**src/rtl/keypad_entry_ctrl.sv**
```systemverilog
// 4x4 active-low keypad scanner with debounce, one event per press and a BCD entry buffer.
// Optional build macro KEY_AUTOREPEAT_EN enables auto-repeat of held digit/BACKSPACE keys.
module keypad_entry_ctrl #(
  parameter int unsigned SCAN_DIV   = 1000,
  parameter int unsigned DEBOUNCE   = 4,
  parameter int unsigned DIGITS     = 4,
  parameter int unsigned REPEAT_DLY = 64
) (
  input  logic                clk,
  input  logic                rst,
  input  logic [3:0]          col_in,
  output logic [3:0]          row_out,
  output logic [15:0]         onehot,
  output logic                key_valid,
  output logic [4*DIGITS-1:0] digit_buf,
  output logic [3:0]          count,
  output logic                overflow
);

  localparam int unsigned DivW = (SCAN_DIV > 1) ? $clog2(SCAN_DIV) : 1;
  localparam int unsigned BufW = 4 * DIGITS;

  if (DIGITS < 1 || DIGITS > 7 || SCAN_DIV < 1 || DEBOUNCE < 1 || REPEAT_DLY < 1)
  begin : g_param_check
    $error("keypad_entry_ctrl: parameter out of range");
  end

  typedef enum logic [1:0] {StScan, StDebounce, StPressed, StRelease} state_e;

  state_e            state_q, state_d;
  logic [3:0]        col_s1_q, col_s2_q;
  logic [DivW-1:0]   div_q;
  logic [1:0]        row_q, row_d, col_q, col_d;
  logic [3:0]        pat_q, pat_d;
  logic [15:0]       cnt_q, cnt_d;
  logic [15:0]       onehot_q, onehot_d;
  logic              key_valid_q, key_valid_d, overflow_q, overflow_d;
  logic [BufW-1:0]   buf_q, buf_d;
  logic [3:0]        count_q, count_d;
`ifdef KEY_AUTOREPEAT_EN
  logic [15:0]       hold_q, hold_d;
`endif

  logic       tick;
  logic [3:0] key_idx;
  logic [2:0] low_col;
  logic [4:0] dig;

  // Returns {valid, column} when exactly one column is pulled low.
  function automatic logic [2:0] find_col(input logic [3:0] s);
    case (s)
      4'b1110: find_col = 3'b100;
      4'b1101: find_col = 3'b101;
      4'b1011: find_col = 3'b110;
      4'b0111: find_col = 3'b111;
      default: find_col = 3'b000;
    endcase
  endfunction

  // Returns {is_digit, bcd} for a key index.
  function automatic logic [4:0] digit_of(input logic [3:0] k);
    case (k)
      4'd3:    digit_of = 5'h10;
      4'd7:    digit_of = 5'h11;
      4'd6:    digit_of = 5'h12;
      4'd5:    digit_of = 5'h13;
      4'd11:   digit_of = 5'h14;
      4'd10:   digit_of = 5'h15;
      4'd9:    digit_of = 5'h16;
      4'd15:   digit_of = 5'h17;
      4'd14:   digit_of = 5'h18;
      4'd13:   digit_of = 5'h19;
      default: digit_of = 5'h00;
    endcase
  endfunction

  assign tick    = (div_q == DivW'(SCAN_DIV - 1));
  assign key_idx = {row_q, col_q};
  assign low_col = find_col(col_s2_q);
  assign dig     = digit_of(key_idx);

  always_comb begin
    state_d     = state_q;
    row_d       = row_q;
    col_d       = col_q;
    pat_d       = pat_q;
    cnt_d       = cnt_q;
    onehot_d    = onehot_q;
    key_valid_d = 1'b0;
    overflow_d  = 1'b0;
    buf_d       = buf_q;
    count_d     = count_q;
`ifdef KEY_AUTOREPEAT_EN
    hold_d      = hold_q;
`endif
    case (state_q)
      StScan: begin
        if (tick) begin
          if (low_col[2]) begin
            col_d   = low_col[1:0];
            pat_d   = col_s2_q;
            cnt_d   = 16'd1;
            state_d = (DEBOUNCE <= 1) ? StPressed : StDebounce;
          end else begin
            row_d = row_q + 2'd1;
          end
        end
      end
      StDebounce: begin
        if (tick) begin
          if (col_s2_q == pat_q) begin
            cnt_d = cnt_q + 16'd1;
            if (cnt_q + 16'd1 >= 16'(DEBOUNCE)) state_d = StPressed;
          end else begin
            state_d = StScan;
          end
        end
      end
      StPressed: begin
        onehot_d    = 16'd1 << key_idx;
        key_valid_d = 1'b1;
        if (dig[4]) begin
          if (count_q < 4'(DIGITS)) begin
            buf_d   = (buf_q << 4) | BufW'(dig[3:0]);
            count_d = count_q + 4'd1;
          end else begin
            overflow_d = 1'b1;
          end
        end else if (key_idx == 4'd0) begin
          buf_d   = '0;
          count_d = 4'd0;
        end else if (key_idx == 4'd4 && count_q != 4'd0) begin
          buf_d   = buf_q >> 4;
          count_d = count_q - 4'd1;
        end
        cnt_d   = 16'd0;
`ifdef KEY_AUTOREPEAT_EN
        hold_d  = 16'd0;
`endif
        state_d = StRelease;
      end
      StRelease: begin
        if (tick) begin
          if (col_s2_q == 4'hF) begin
            cnt_d = cnt_q + 16'd1;
            if (cnt_q + 16'd1 >= 16'(DEBOUNCE)) begin
              state_d = StScan;
              row_d   = 2'd0;
            end
          end else begin
            cnt_d = 16'd0;
          end
`ifdef KEY_AUTOREPEAT_EN
          if (col_s2_q == pat_q) begin
            hold_d = hold_q + 16'd1;
            if (hold_q + 16'd1 >= 16'(REPEAT_DLY) && (dig[4] || key_idx == 4'd4))
              state_d = StPressed;
          end else begin
            hold_d = 16'd0;
          end
`endif
        end
      end
      default: state_d = StScan;
    endcase
  end

  always_ff @(posedge clk or posedge rst) begin
    if (rst) begin
      state_q     <= StScan;
      col_s1_q    <= 4'hF;
      col_s2_q    <= 4'hF;
      div_q       <= '0;
      row_q       <= 2'd0;
      col_q       <= 2'd0;
      pat_q       <= 4'hF;
      cnt_q       <= 16'd0;
      onehot_q    <= 16'd0;
      key_valid_q <= 1'b0;
      overflow_q  <= 1'b0;
      buf_q       <= '0;
      count_q     <= 4'd0;
`ifdef KEY_AUTOREPEAT_EN
      hold_q      <= 16'd0;
`endif
    end else begin
      state_q     <= state_d;
      col_s1_q    <= col_in;
      col_s2_q    <= col_s1_q;
      div_q       <= tick ? '0 : div_q + DivW'(1);
      row_q       <= row_d;
      col_q       <= col_d;
      pat_q       <= pat_d;
      cnt_q       <= cnt_d;
      onehot_q    <= onehot_d;
      key_valid_q <= key_valid_d;
      overflow_q  <= overflow_d;
      buf_q       <= buf_d;
      count_q     <= count_d;
`ifdef KEY_AUTOREPEAT_EN
      hold_q      <= hold_d;
`endif
    end
  end

  assign row_out   = ~(4'b0001 << row_q);
  assign onehot    = onehot_q;
  assign key_valid = key_valid_q;
  assign overflow  = overflow_q;
  assign digit_buf = buf_q;
  assign count     = count_q;

endmodule

```
**config.mk**
```make
export PLATFORM = ihp-sg13g2
export DESIGN_NAME = keypad_entry_ctrl
export DESIGN_NICKNAME = d
export VERILOG_FILES = /design/src/rtl/keypad_entry_ctrl.sv
export SDC_FILE = /design/constraint.sdc
export NUM_CORES = 1
export LEC_CHECK = 0
export ABC_AREA = 1
export BUFFER_PORTS_ARGS = -buffer_cell sg13g2_buf_2
export CORE_ASPECT_RATIO = 0.6
export CORE_MARGIN = 22
export CORE_UTILIZATION = 50
export DETAILED_ROUTE_END_ITERATION = 6
export MAX_ROUTING_LAYER = Metal4
export PLACE_DENSITY_LB_ADDON = 0.15
export SLEW_MARGIN = 20
export SYNTH_ARGS = -nofsm -noshare
export SYNTH_HDL_FRONTEND = slang
export SYNTH_SLANG_ARGS = --single-unit
```
**constraint.sdc**
```tcl
create_clock -name clk -period 4.1 [get_ports clk]
set_input_delay 0.205 -clock clk [delete_from_list [all_inputs] [get_ports clk]]
set_output_delay 0.205 -clock clk [all_outputs]
set_load 0.005 [all_outputs]
```
==> results.md, run 1 <==
* Status: finished, violations left
* Failing checks: max-fanout violations
* Share of the synthesized area in the top cell type at 0.571
* GR Layer Usage Metal4 at 0
* Critical path class: register to register
* Sink Count at 82
* GRT Metal2 Usage at 0.141
* Die area at 26800 sq um
* I/O pin total at 48
* First-pass GRT wire length at 19900 microns
* Cell family with most CP delay: simple AND/OR/NAND/NOR gates
* Max-fanout violation count at 1
* Synth top cells by count: 82 x dfrbpq_1, 72 x nand2_1, 55 x inv_1
* Unrepaired setup endpoints after global routing: no
* Cell depth of the worst flop-to-flop path at 9
* Initial DRC Count at 161
* Tapcells at 0
* Share of post-route cells with drive strength above 1 at 0.137
* Pins Over Slew Limit at 0
* Total nets after synthesis at 436
* Count leader, synth: dfrbpq_1
* Register bit total from synthesis at 82
* CP peak stage delay at 0.39 ns
* DR pass1 iterations at 4
* Vias per Instance at 5.87
* Sum of buffers and inverters on the critical path at 4
* CTS Buffer Depth at 2
* Final count of hold timing violations at 0
* Post-Syn Area at 7030 sq um
* Vias in the first global route at 3293
* Final wirelength at 12500 microns
* Largest net degree at the start of global routing at 17
* PwrDens at 232 nW/um^2
* Seq/Total Area, Yosys at 0.571
* Post-synthesis cell type count at 25
* Num CTS Buffers at 17
* Total of max-cap violations at 0
* Setup Buffers After CTS at 0
* Worst-case vdd ir drop at 10.8 mV
* Busiest layer in global routing: Metal2
* Worst rel slew slack at 0.835
* Tot Pwr at 1960 uW
* Via count at 3095
* Resize count post-CTS at 0
* CP endpoint: digit_buf[14]$_DFFE_PP0P_
* CP cell instances: inv_1 -> nor2_1 -> inv_1 -> buf_1 -> nor3_1 -> buf_1 -> and2_1 -> nand2_1 -> o21ai_1
* Worst Path Max Fanout at 8
* Flop-to-flop setup slack at 2.14 ns
* Row cnt at 24
* Starting density of the core at 0.508
* CP max stage cell: nor3_1
* Total GRT Usage at 0.0927
* Antenna-violating nets left at 0
* Crit start category: register
* P_leak at 0.393 uW
* H-tree levels at 4
* Tightest Pin Transition at 0.413 ns
* Clock skew at 0.00561 ns
* Cell taking the most area after synthesis: dfrbpq_1
* RR Startpoint: state_q[1]$_DFFE_PP0P_
* Worst-path clk slew at 0.03 ns
* Final Setup Violations at 0
* Nets at 521
* Die width at 197 microns
* Most used DFF post-synth: dfrbpq_1
* Flip-flop and latch area at 4020 sq um
* CTS Root Cell: buf_8
* Synth area leaders: dfrbpq_1 57%, nand2_1 7.4%, nor2_1 5.1%
* Drt wl/cell at 23.8 microns
* Min-Delay Path Class: register to register
* Core Box Area at 13800 sq um
* Overflow after GRT at 0
* Initial antenna violation count at 0
* Setup tns final at 0 ns
* Number of stages on the worst setup path at 9
* Crit end category: register
* Worst r2r dst: digit_buf[14]$_DFFE_PP0P_
* Crit share post-route at 0.477
* Residual DRC count at 0
* Area grow syn2layout at 20.3%
* Mean Syn Cell Area at 16.4 sq um
* Cts hold-fix bufs at 4
* Synth warnings at 1
* Die Y at 136 microns
* Worst Setup SP: state_q[1]$_DFFE_PP0P_
* Req. time, crit path at 4.26 ns
* Antenna fix cells at 0
* Max Freq at 0.511 GHz
* Port bufs at 47
* Clock insertion delay at the later pin of the skew report at 0.30 ns
* Final HPWL DP at 9530 microns
* Final Wtd Congestion at 0.623
* Footprint of the multi-input gates at 2640 sq um
* Fillers at 698
* Synth Instances at 430
* Metal3 Track Usage GR at 0.125
* Final Critical Period at 1.96 ns
* CTS tree: done
* CP arrival at 2.12 ns
[cells in the final DEF, fill, tap and decap left out, types with 3 or more instances in the layout]
master,n
nor3_2,4
nand3_1,19
buf_2,47
dfrbpq_1,82
nand4_1,5
nand2_2,3
dlygate4sd3_1,4
buf_16,16
a21o_1,11
xor2_1,3
nand2_1,72
mux2_1,9
inv_1,69
o21ai_1,31
nand2b_1,3
nor2_1,49
a21oi_1,21
xnor2_1,13
a22oi_1,10
buf_1,25
nor3_1,15
nor2b_1,6
[per-stage QoR]
stage / setup WS, ns / cells / cell area [sq um] / utilization / hold WS [ns]
global placement: 2.21 / 492 / 7570 / 0.546 / 0.185
CTS: 2.15 / 527 / 8460 / 0.611 / 0.191
detailed placement: 2.20 / 492 / 7570 / 0.546 / 0.184
global route: 1.92 / 527 / 8460 / 0.611 / 0.196
finish: 2.14 / 527 / 8460 / 0.611 / 0.191
floorplan: 2.27 / 430 / 7030 / - / 0.184
[final cells by class]
type,count,area share
Inverter,55,0.0354
Timing Repair Buffer,76,0.0796
Multi-Input combinational cell,283,0.312
Sequential cell,82,0.475
Clock buffer,17,0.0886
Clock inverter,14,0.00901
[sequential cells by signal (all words and copies together), names as in the netlist]
signal / count
div_q: 10
cnt_q: 16
overflow: 1
row_q: 2
pat_q: 4
onehot: 16
col_s2_q: 4
key_valid: 1
col_s1_q: 4
digit_buf: 16
col_q: 2
state_q: 2
count: 4
[cells by family (layout without fill, tap and decap cells)]
logic type                after synthesis  in the layout  share of synthesized area
and+or+nand+nor                       184            184                      0.215
DFF                                    82             82                      0.571
muxes                                   9              9                     0.0232
buffers and inverters                  65            162                     0.0529
AOI/OAI and AO/OA                      74             74                      0.104
xor gates and xnor gates               16             16                     0.0330
[worst reg2reg max path, delay by kind of cell (launching register included)]
kind,cells,stage delay [ns]
simple gates,4,0.95
flops,1,0.21
compound gates,1,0.05
buf+inv,4,0.61
[metal layers]
metal	wire length, microns	vias to the layer above
Metal1	-	1650
Metal2	5850	1409
Metal3	6560	36
Metal4	117	0
Metal5	0	-
[worst min-delay path by stage]
stage | startpoint | end | slack, ns | cells past startpoint
final | col_s1_q[1]$_DFF_PP1_ | col_s2_q[1]$_DFF_PP1_ | 0.19 | 0
after global routing | col_s1_q[0]$_DFF_PP1_ | col_s2_q[0]$_DFF_PP1_ | 0.20 | 0
after CTS | col_s1_q[1]$_DFF_PP1_ | col_s2_q[1]$_DFF_PP1_ | 0.19 | 0
after detailed placement | col_s1_q[0]$_DFF_PP1_ | col_s2_q[0]$_DFF_PP1_ | 0.18 | 0
after global placement | col_s1_q[0]$_DFF_PP1_ | col_s2_q[0]$_DFF_PP1_ | 0.18 | 0
after floorplan | col_s1_q[0]$_DFF_PP1_ | col_s2_q[0]$_DFF_PP1_ | 0.18 | 0
[power by group]
part | switching (uW) | internal, uW | total (uW)
sequential | 1.90 | 1080 | 1080
combinational | 13.9 | 6.90 | 20.9
clock | 266 | 594 | 860
Power figures use the tool's default switching activity.
==> run 2, diff against run 1 <==
--- a/config.mk
+++ b/config.mk
@@ -5,7 +5,7 @@
 export SDC_FILE = /design/constraint.sdc
 export NUM_CORES = 1
 export LEC_CHECK = 0
-export ABC_AREA = 1
+export ABC_AREA = 0
 export BUFFER_PORTS_ARGS = -buffer_cell sg13g2_buf_2
 export CORE_ASPECT_RATIO = 0.6
 export CORE_MARGIN = 22
==> constraint.sdc (replaced) <==
create_clock -name clk -period 1.7 [get_ports clk]
set_input_delay 0.085 -clock clk [delete_from_list [all_inputs] [get_ports clk]]
set_output_delay 0.085 -clock clk [all_outputs]
set_load 0.005 [all_outputs]
==> results.md, run 2 <==
* Vias per Instance at 6.41 (+9.2%)
* Initial antenna violation count at 0 (unchanged)
* Cell depth of the worst flop-to-flop path at 6 (-3)
* Sink Count at 82 (unchanged)
* Die width at 205 microns (+3.9%)
* Antenna-violating nets left at 0 (unchanged)
* Cell taking the most area after synthesis: dfrbpq_1
* Tightest Pin Transition at 0.456 ns (+0.0429 ns)
* First-pass GRT wire length at 23100 microns (+16%)
* Worst r2r dst: cnt_q[3]$_DFFE_PP0P_
* Failing checks: max-fanout violations
* Drt wl/cell at 26.1 microns (+9.9%)
* Status: finished, violations left
* Initial DRC Count at 178 (+11%)
* Worst Setup SP: div_q[7]$_DFF_PP0_
* CP arrival at 1.73 ns (-0.39 ns)
* Worst rel slew slack at 0.818 (-0.0171)
* Antenna fix cells at 0 (unchanged)
* Row cnt at 25 (+4.2%)
* Nets at 558 (+7.1%)
* Largest net degree at the start of global routing at 17 (unchanged)
* Final Wtd Congestion at 0.627 (+0.67%)
* Clock insertion delay at the later pin of the skew report at 0.30 ns (about the same)
* Total GRT Usage at 0.0976 (+0.00486)
* RR Startpoint: div_q[7]$_DFF_PP0_
* Unrepaired setup endpoints after global routing: no
* Clock skew at 0.00553 ns (-0.0000742 ns)
* Residual DRC count at 0 (unchanged)
* Largest family of logic cells by synthesized area: simple AND/OR/NAND/NOR gates
* Final Setup Violations at 0 (unchanged)
* Fillers at 793 (+14%)
* CTS tree: done
* Via count at 3617 (+17%)
* Flop-to-flop setup slack at 0.12 ns (-2.02 ns)
* Overflow after GRT at 0 (unchanged)
* Synth Instances at 475 (+10%)
* CTS Root Cell: buf_8
* I/O pin total at 48 (unchanged)
* Post-synthesis cell type count at 31 (+24%)
* XOR/XNOR Fraction of Synth Area at 0.0262 (-0.00682)
* Register bit total from synthesis at 82 (unchanged)
* Setup tns final at 0 ns (unchanged)
* Most used DFF post-synth: dfrbpq_1
* Worst-path clk slew at 0.03 ns (about the same)
* PwrDens at 523 nW/um^2 (+130%)
* Share of post-route cells with drive strength above 1 at 0.140 (+0.00345)
* Commonest non-fill, non-tap cells in the layout: 82 x dfrbpq_1, 58 x o21ai_1, 54 x buf_2
* P_leak at 0.434 uW (+10%)
* Place WS at 0.172 ns (-2.03 ns)
* Worst-case vdd ir drop at 5.66 mV (-48%)
* Max Freq at 0.633 GHz (+24%)
* H-tree levels at 4 (unchanged)
* Num CTS Buffers at 17 (unchanged)
* Final Critical Period at 1.58 ns (-0.377 ns)
* Port bufs at 47 (unchanged)
* Count leader, synth: dfrbpq_1
* Setup Buffers After CTS at 0 (unchanged)
* Seq/Total Area, Yosys at 0.518 (-0.0532)
* Req. time, crit path at 1.85 ns (-2.41 ns)
* Mean Syn Cell Area at 16.3 sq um (-0.18%)
* Die area at 28800 sq um (+7.4%)
* Most common cell after layout, fill and taps aside: dfrbpq_1
* Min-Delay Path Class: input pin to async pin
* Fin cells at 564 (+7.0%)
* Crit start category: register
* Crit share post-route at 0.930 (+0.452)
* Post-synthesis mux area share at 0.0257 (+0.00252)
* Fin worst setup slack at 0.119 ns (-2.02 ns)
* Total of max-cap violations at 0 (unchanged)
* Max-fanout violation count at 1 (unchanged)
* Synth top cells by count: 82 x dfrbpq_1, 58 x o21ai_1, 36 x inv_1
* Crit end category: register
* Starting density of the core at 0.512 (+0.00401)
* Footprint of the multi-input gates at 3170 sq um (+20%)
* Post-Syn Area at 7750 sq um (+10%)
* Vias in the first global route at 3798 (+15%)
* Final Util at 0.600 (-0.0105)
* Final count of hold timing violations at 0 (unchanged)
* Final HPWL DP at 11100 microns (+17%)
* Tapcells at 0 (unchanged)
* Compound-cell area share of the yosys netlist at 0.155 (+0.0503)
* Flip-flop and latch area at 4020 sq um (unchanged)
* Synth area leaders: dfrbpq_1 52%, o21ai_1 6.8%, a22oi_1 3.8%
* Area grow syn2layout at 17.3%
* Die Y at 140 microns (+3.4%)
* Share of the synthesized area in the top cell type at 0.518 (-0.0532)
* DR pass1 iterations at 4 (unchanged)
* Worst Path Max Fanout at 8 (unchanged)
* Core Box Area at 15200 sq um (+9.4%)
* Placed cells at 529 (+7.5%)
* Synth warnings at 1 (unchanged)
* Final wirelength at 14700 microns (+18%)
* Pins Over Slew Limit at 0 (unchanged)
* Critical path class: register to register
* Total nets after synthesis at 481 (+10%)
* CTS Buffer Depth at 2 (unchanged)
* Synthesized-area fraction occupied by and/or/nand/nor cells at 0.202 (-0.0130)
[run 2: worst max-delay path: stages (launching register included)]
cell,delay [ns]
dfrbpq_1,0.22
nand4_1,0.26
or4_1,0.33
a21oi_2,0.21
buf_8,0.14
nand4_1,0.13
a22oi_1,0.13
[run 2: how the worst max path moves through the flow]
stage | slack, ns | cells after the start | end
2_1_floorplan | 0.40 | 6 | col_q[0]$_DFFE_PP0P_
3_3_place_gp | 0.23 | 6 | cnt_q[3]$_DFFE_PP0P_
3_5_place_dp | 0.17 | 6 | cnt_q[3]$_DFFE_PP0P_
4_1_cts | 0.11 | 6 | cnt_q[3]$_DFFE_PP0P_
5_1_grt | 0.04 | 6 | cnt_q[15]$_DFFE_PP0P_
6_report | 0.12 | 6 | cnt_q[3]$_DFFE_PP0P_
[run 2: what timing repair did]
| item | in CTS | in global routing |
|---|---|---|
| hold buffers | 4 | 0 |
| gates resized for setup | 0 | 0 |
| hold endpoints to repair | 4 | 0 |
[run 2: cell families after synthesis]
group,after synthesis
XOR/XNOR,14
buffers and inverters,78
multiplexers,11
AND/OR/NAND/NOR,172
flip-flops,82
AO/OA/AOI/OAI,118
[run 2: final cells by class]
class	instances	share of cell area
clock buffer	17	0.0824
clock inverter	14	0.00838
inverter	36	0.0217
multi-input combinational	315	0.349
sequential	82	0.442
timing repair buffer	100	0.0972
[run 2: power by group]
part	internal (uW)	switching, uW
logic	19.8	35.2
clock network	1430	658
registers	2600	5.95
total	4060	699
[run 2: through the flow]
step	hold WS, ns	area, sq um	power [uW]
detailed placement	0.185	8200	2680
finish	0.0118	9090	4760
global placement	0.186	8200	2680
global route	0.000720	9090	4860
CTS	0.00186	9090	4780
floorplan	0.136	7750	2660
[run 2: routing by layer]
| metal | GRT usage | vias up | wire length, microns |
|---|---|---|---|
| Metal1 | - | 1889 | - |
| Metal5 | - | - | 0 |
| Metal2 | 0.150 | 1674 | 6690 |
| Metal4 | 0 | 0 | 185 |
| Metal3 | 0.132 | 54 | 7880 |
==> run 3, diff against run 2 <==
--- a/config.mk
+++ b/config.mk
@@ -13,6 +13,7 @@
 export DETAILED_ROUTE_END_ITERATION = 6
 export MAX_ROUTING_LAYER = Metal4
 export PLACE_DENSITY_LB_ADDON = 0.15
+export SETUP_SLACK_MARGIN = 0.5
 export SLEW_MARGIN = 20
 export SYNTH_ARGS = -nofsm -noshare
 export SYNTH_HDL_FRONTEND = slang
==> results.md, run 3 (synthesized netlist as in run 2, its figures left out) <==
* Nets at 610 (+9.3%)
* Status: finished, violations left
* Metal3 Track Usage GR at 0.133 (+0.000955)
* Core Box Area at 15200 sq um (unchanged)
* Clock insertion delay at the later pin of the skew report at 0.30 ns (about the same)
* Most common cell after layout, fill and taps aside: buf_1
* Footprint of the multi-input gates at 3260 sq um (+3.0%)
* Failing checks: max-fanout violations
* Port bufs at 47 (unchanged)
* Pins Over Slew Limit at 0 (unchanged)
* Num CTS Buffers at 17 (unchanged)
* Worst-case vdd ir drop at 7.38 mV (+30%)
* Worst r2r dst: row_q[1]$_DFFE_PP0P_
* Hold_ws at 0.0274 ns (+0.0157 ns)
* Final Wtd Congestion at 0.636 (+1.4%)
* Initial DRC Count at 252 (+42%)
* PwrDens at 488 nW/um^2 (-6.7%)
* Antenna fix cells at 0 (unchanged)
* RR Startpoint: div_q[2]$_DFF_PP0_
* Drt wl/cell at 25.6 microns (-2.0%)
* Unrepaired setup endpoints after global routing: yes
* Worst-path clk slew at 0.03 ns (about the same)
* Tapcells at 0 (unchanged)
* Starting density of the core at 0.512 (unchanged)
* Min-Delay Path Class: input pin to async pin
* Reg power frac at 0.550 (about the same)
* Crit share post-route at 0.767 (-0.162)
* CP cell instances: nand3_1 -> buf_1 -> or4_1 -> buf_1 -> nor4_2 -> a21o_1 -> nand3_1
* Combinational power share at 0.012 (about the same)
* Share of post-route cells with drive strength above 1 at 0.205 (+0.0645)
* Final Critical Period at 1.30 ns (-0.276 ns)
* I/O pin total at 48 (unchanged)
* Crit end category: register
* Crit start category: register
* Flop-to-flop setup slack at 0.40 ns (+0.28 ns)
* H-tree levels at 4 (unchanged)
* Internal power at 4060 uW (about the same)
* Place WS at 0.221 ns (+0.0491 ns)
* Cell depth of the worst flop-to-flop path at 7 (+1)
* Req. time, crit path at 1.87 ns (+0.02 ns)
* Clock Power Share at 0.438 (-0.002)
* Final instance area at 9730 sq um (+7.0%)
* Commonest non-fill, non-tap cells in the layout: 75 x buf_1, 70 x dfrbpq_1, 61 x buf_2
* DR pass1 iterations at 4 (unchanged)
* Worst rel slew slack at 0.893 (+0.0750)
* Max Freq at 0.767 GHz (+21%)
* Vias per Instance at 6.30 (-1.7%)
* Area grow syn2layout at 25.5%
* Sw power at 689 uW (-1.5%)
* Die area at 28800 sq um (unchanged)
* Worst Path Max Fanout at 4 (-4)
* CTS Buffer Depth at 2 (unchanged)
* Initial antenna violation count at 0 (unchanged)
* Via count at 3882 (+7.3%)
* Row cnt at 25 (unchanged)
* Residual DRC count at 0 (unchanged)
* Tightest Pin Transition at 0.268 ns (-0.188 ns)
* CP peak stage delay at 0.24 ns (-0.09 ns)
* Placed inst area at 8200 sq um (about the same)
* P_leak at 0.410 uW (-5.5%)
* First-pass GRT wire length at 24700 microns (+7.0%)
* Total GRT Usage at 0.102 (+0.00479)
* Fillers at 745 (-6.1%)
* CTS Root Cell: buf_8
* Busiest layer in global routing: Metal2
* Final HPWL DP at 10900 microns (-1.9%)
* Flip-flop and latch area at 4040 sq um (+0.54%)
* Clock skew at 0.00440 ns (-0.00114 ns)
* Tot Pwr at 4750 uW (-0.19%)
* CTS tree: done
* Die width at 205 microns (unchanged)
* Final count of hold timing violations at 0 (unchanged)
* Critical path class: register to register
* Largest net degree at the start of global routing at 17 (unchanged)
* CP max stage cell: or4_1
* Vias in the first global route at 3919 (+3.2%)
* GRT Metal2 Usage at 0.164 (+0.0146)
* Fin worst setup slack at 0.395 ns (+0.276 ns)
* Overflow after GRT at 0 (unchanged)
* Antenna-violating nets left at 0 (unchanged)
* GR Layer Usage Metal4 at 0 (unchanged)
* CP arrival at 1.48 ns (-0.25 ns)
* Total of max-cap violations at 0 (unchanged)
* Die Y at 140 microns (unchanged)
* Sw Share at 0.145 (-0.00190)
* Setup tns final at 0 ns (unchanged)
* Max-fanout violation count at 1 (unchanged)
* Sink Count at 82 (unchanged)
* Final wirelength at 15800 microns (+7.0%)
* Final Setup Violations at 0 (unchanged)
## run 3: layer usage
metal   part of all wire  wire length, microns
Metal5                 0                     0
Metal4             0.027                   433
Metal2              0.48                  7630
Metal3              0.49                  7720
## run 3: metrics by stage
| stage | std cells | util |
|---|---|---|
| global route | 616 | 0.642 |
| floorplan | 475 | - |
| finish | 616 | 0.642 |
| detailed placement | 528 | 0.541 |
| global placement | 528 | 0.541 |
| CTS | 601 | 0.631 |
## run 3: what timing repair did
action | 4_1_cts | 5_1_grt
gates resized for setup | 41 | 19
hold buffers | 4 | 0
endpoints found under the setup margin | 47 | 67
gates cloned | 0 | 0
hold endpoints to repair | 4 | 0
setup buffers | 38 | 15
pin swaps | 23 | 16
## run 3: how the worst max path moves through the flow
| stage | cells after the start | start | to |
|---|---|---|---|
| 4_1_cts | 7 | div_q[9]$_DFF_PP0_ | cnt_q[3]$_DFFE_PP0P_ |
| 2_1_floorplan | 10 | div_q[0]$_DFF_PP0_ | cnt_q[11]$_DFFE_PP0P_ |
| 6_report | 7 | div_q[2]$_DFF_PP0_ | row_q[1]$_DFFE_PP0P_ |
| 5_1_grt | 7 | div_q[2]$_DFF_PP0_ | row_q[1]$_DFFE_PP0P_ |
| 3_5_place_dp | 6 | div_q[0]$_DFF_PP0_ | cnt_q[15]$_DFFE_PP0P_ |
| 3_3_place_gp | 6 | div_q[0]$_DFF_PP0_ | cnt_q[13]$_DFFE_PP0P_ |
## run 3: power groups by stage
stage | Combinational [uW] | Clock (uW) | Sequential (uW)
final | 54.9 | 2080 | 2610
after global routing | 60.3 | 2180 | 2610
after CTS | 55.0 | 2110 | 2610
after detailed placement | 47.7 | 0 | 2630
after global placement | 46.7 | 0 | 2630
after floorplan | 33.2 | 0 | 2630
## run 3: area by class of cell
type | instances | share of cell area
Clock buffer | 17 | 0.0770
Sequential cell | 82 | 0.415
Clock inverter | 14 | 0.00783
Timing Repair Buffer | 152 | 0.144
Multi-Input combinational cell | 315 | 0.336
Inverter | 36 | 0.0205
## run 3: critical path: cells and delay by family (launching register included)
kind | cells | cell delay [ns]
AO/OA/AOI/OAI | 1 | 0.17
buffers and inverters | 2 | 0.21
flip-flops | 1 | 0.19
AND/OR/NAND/NOR | 4 | 0.62
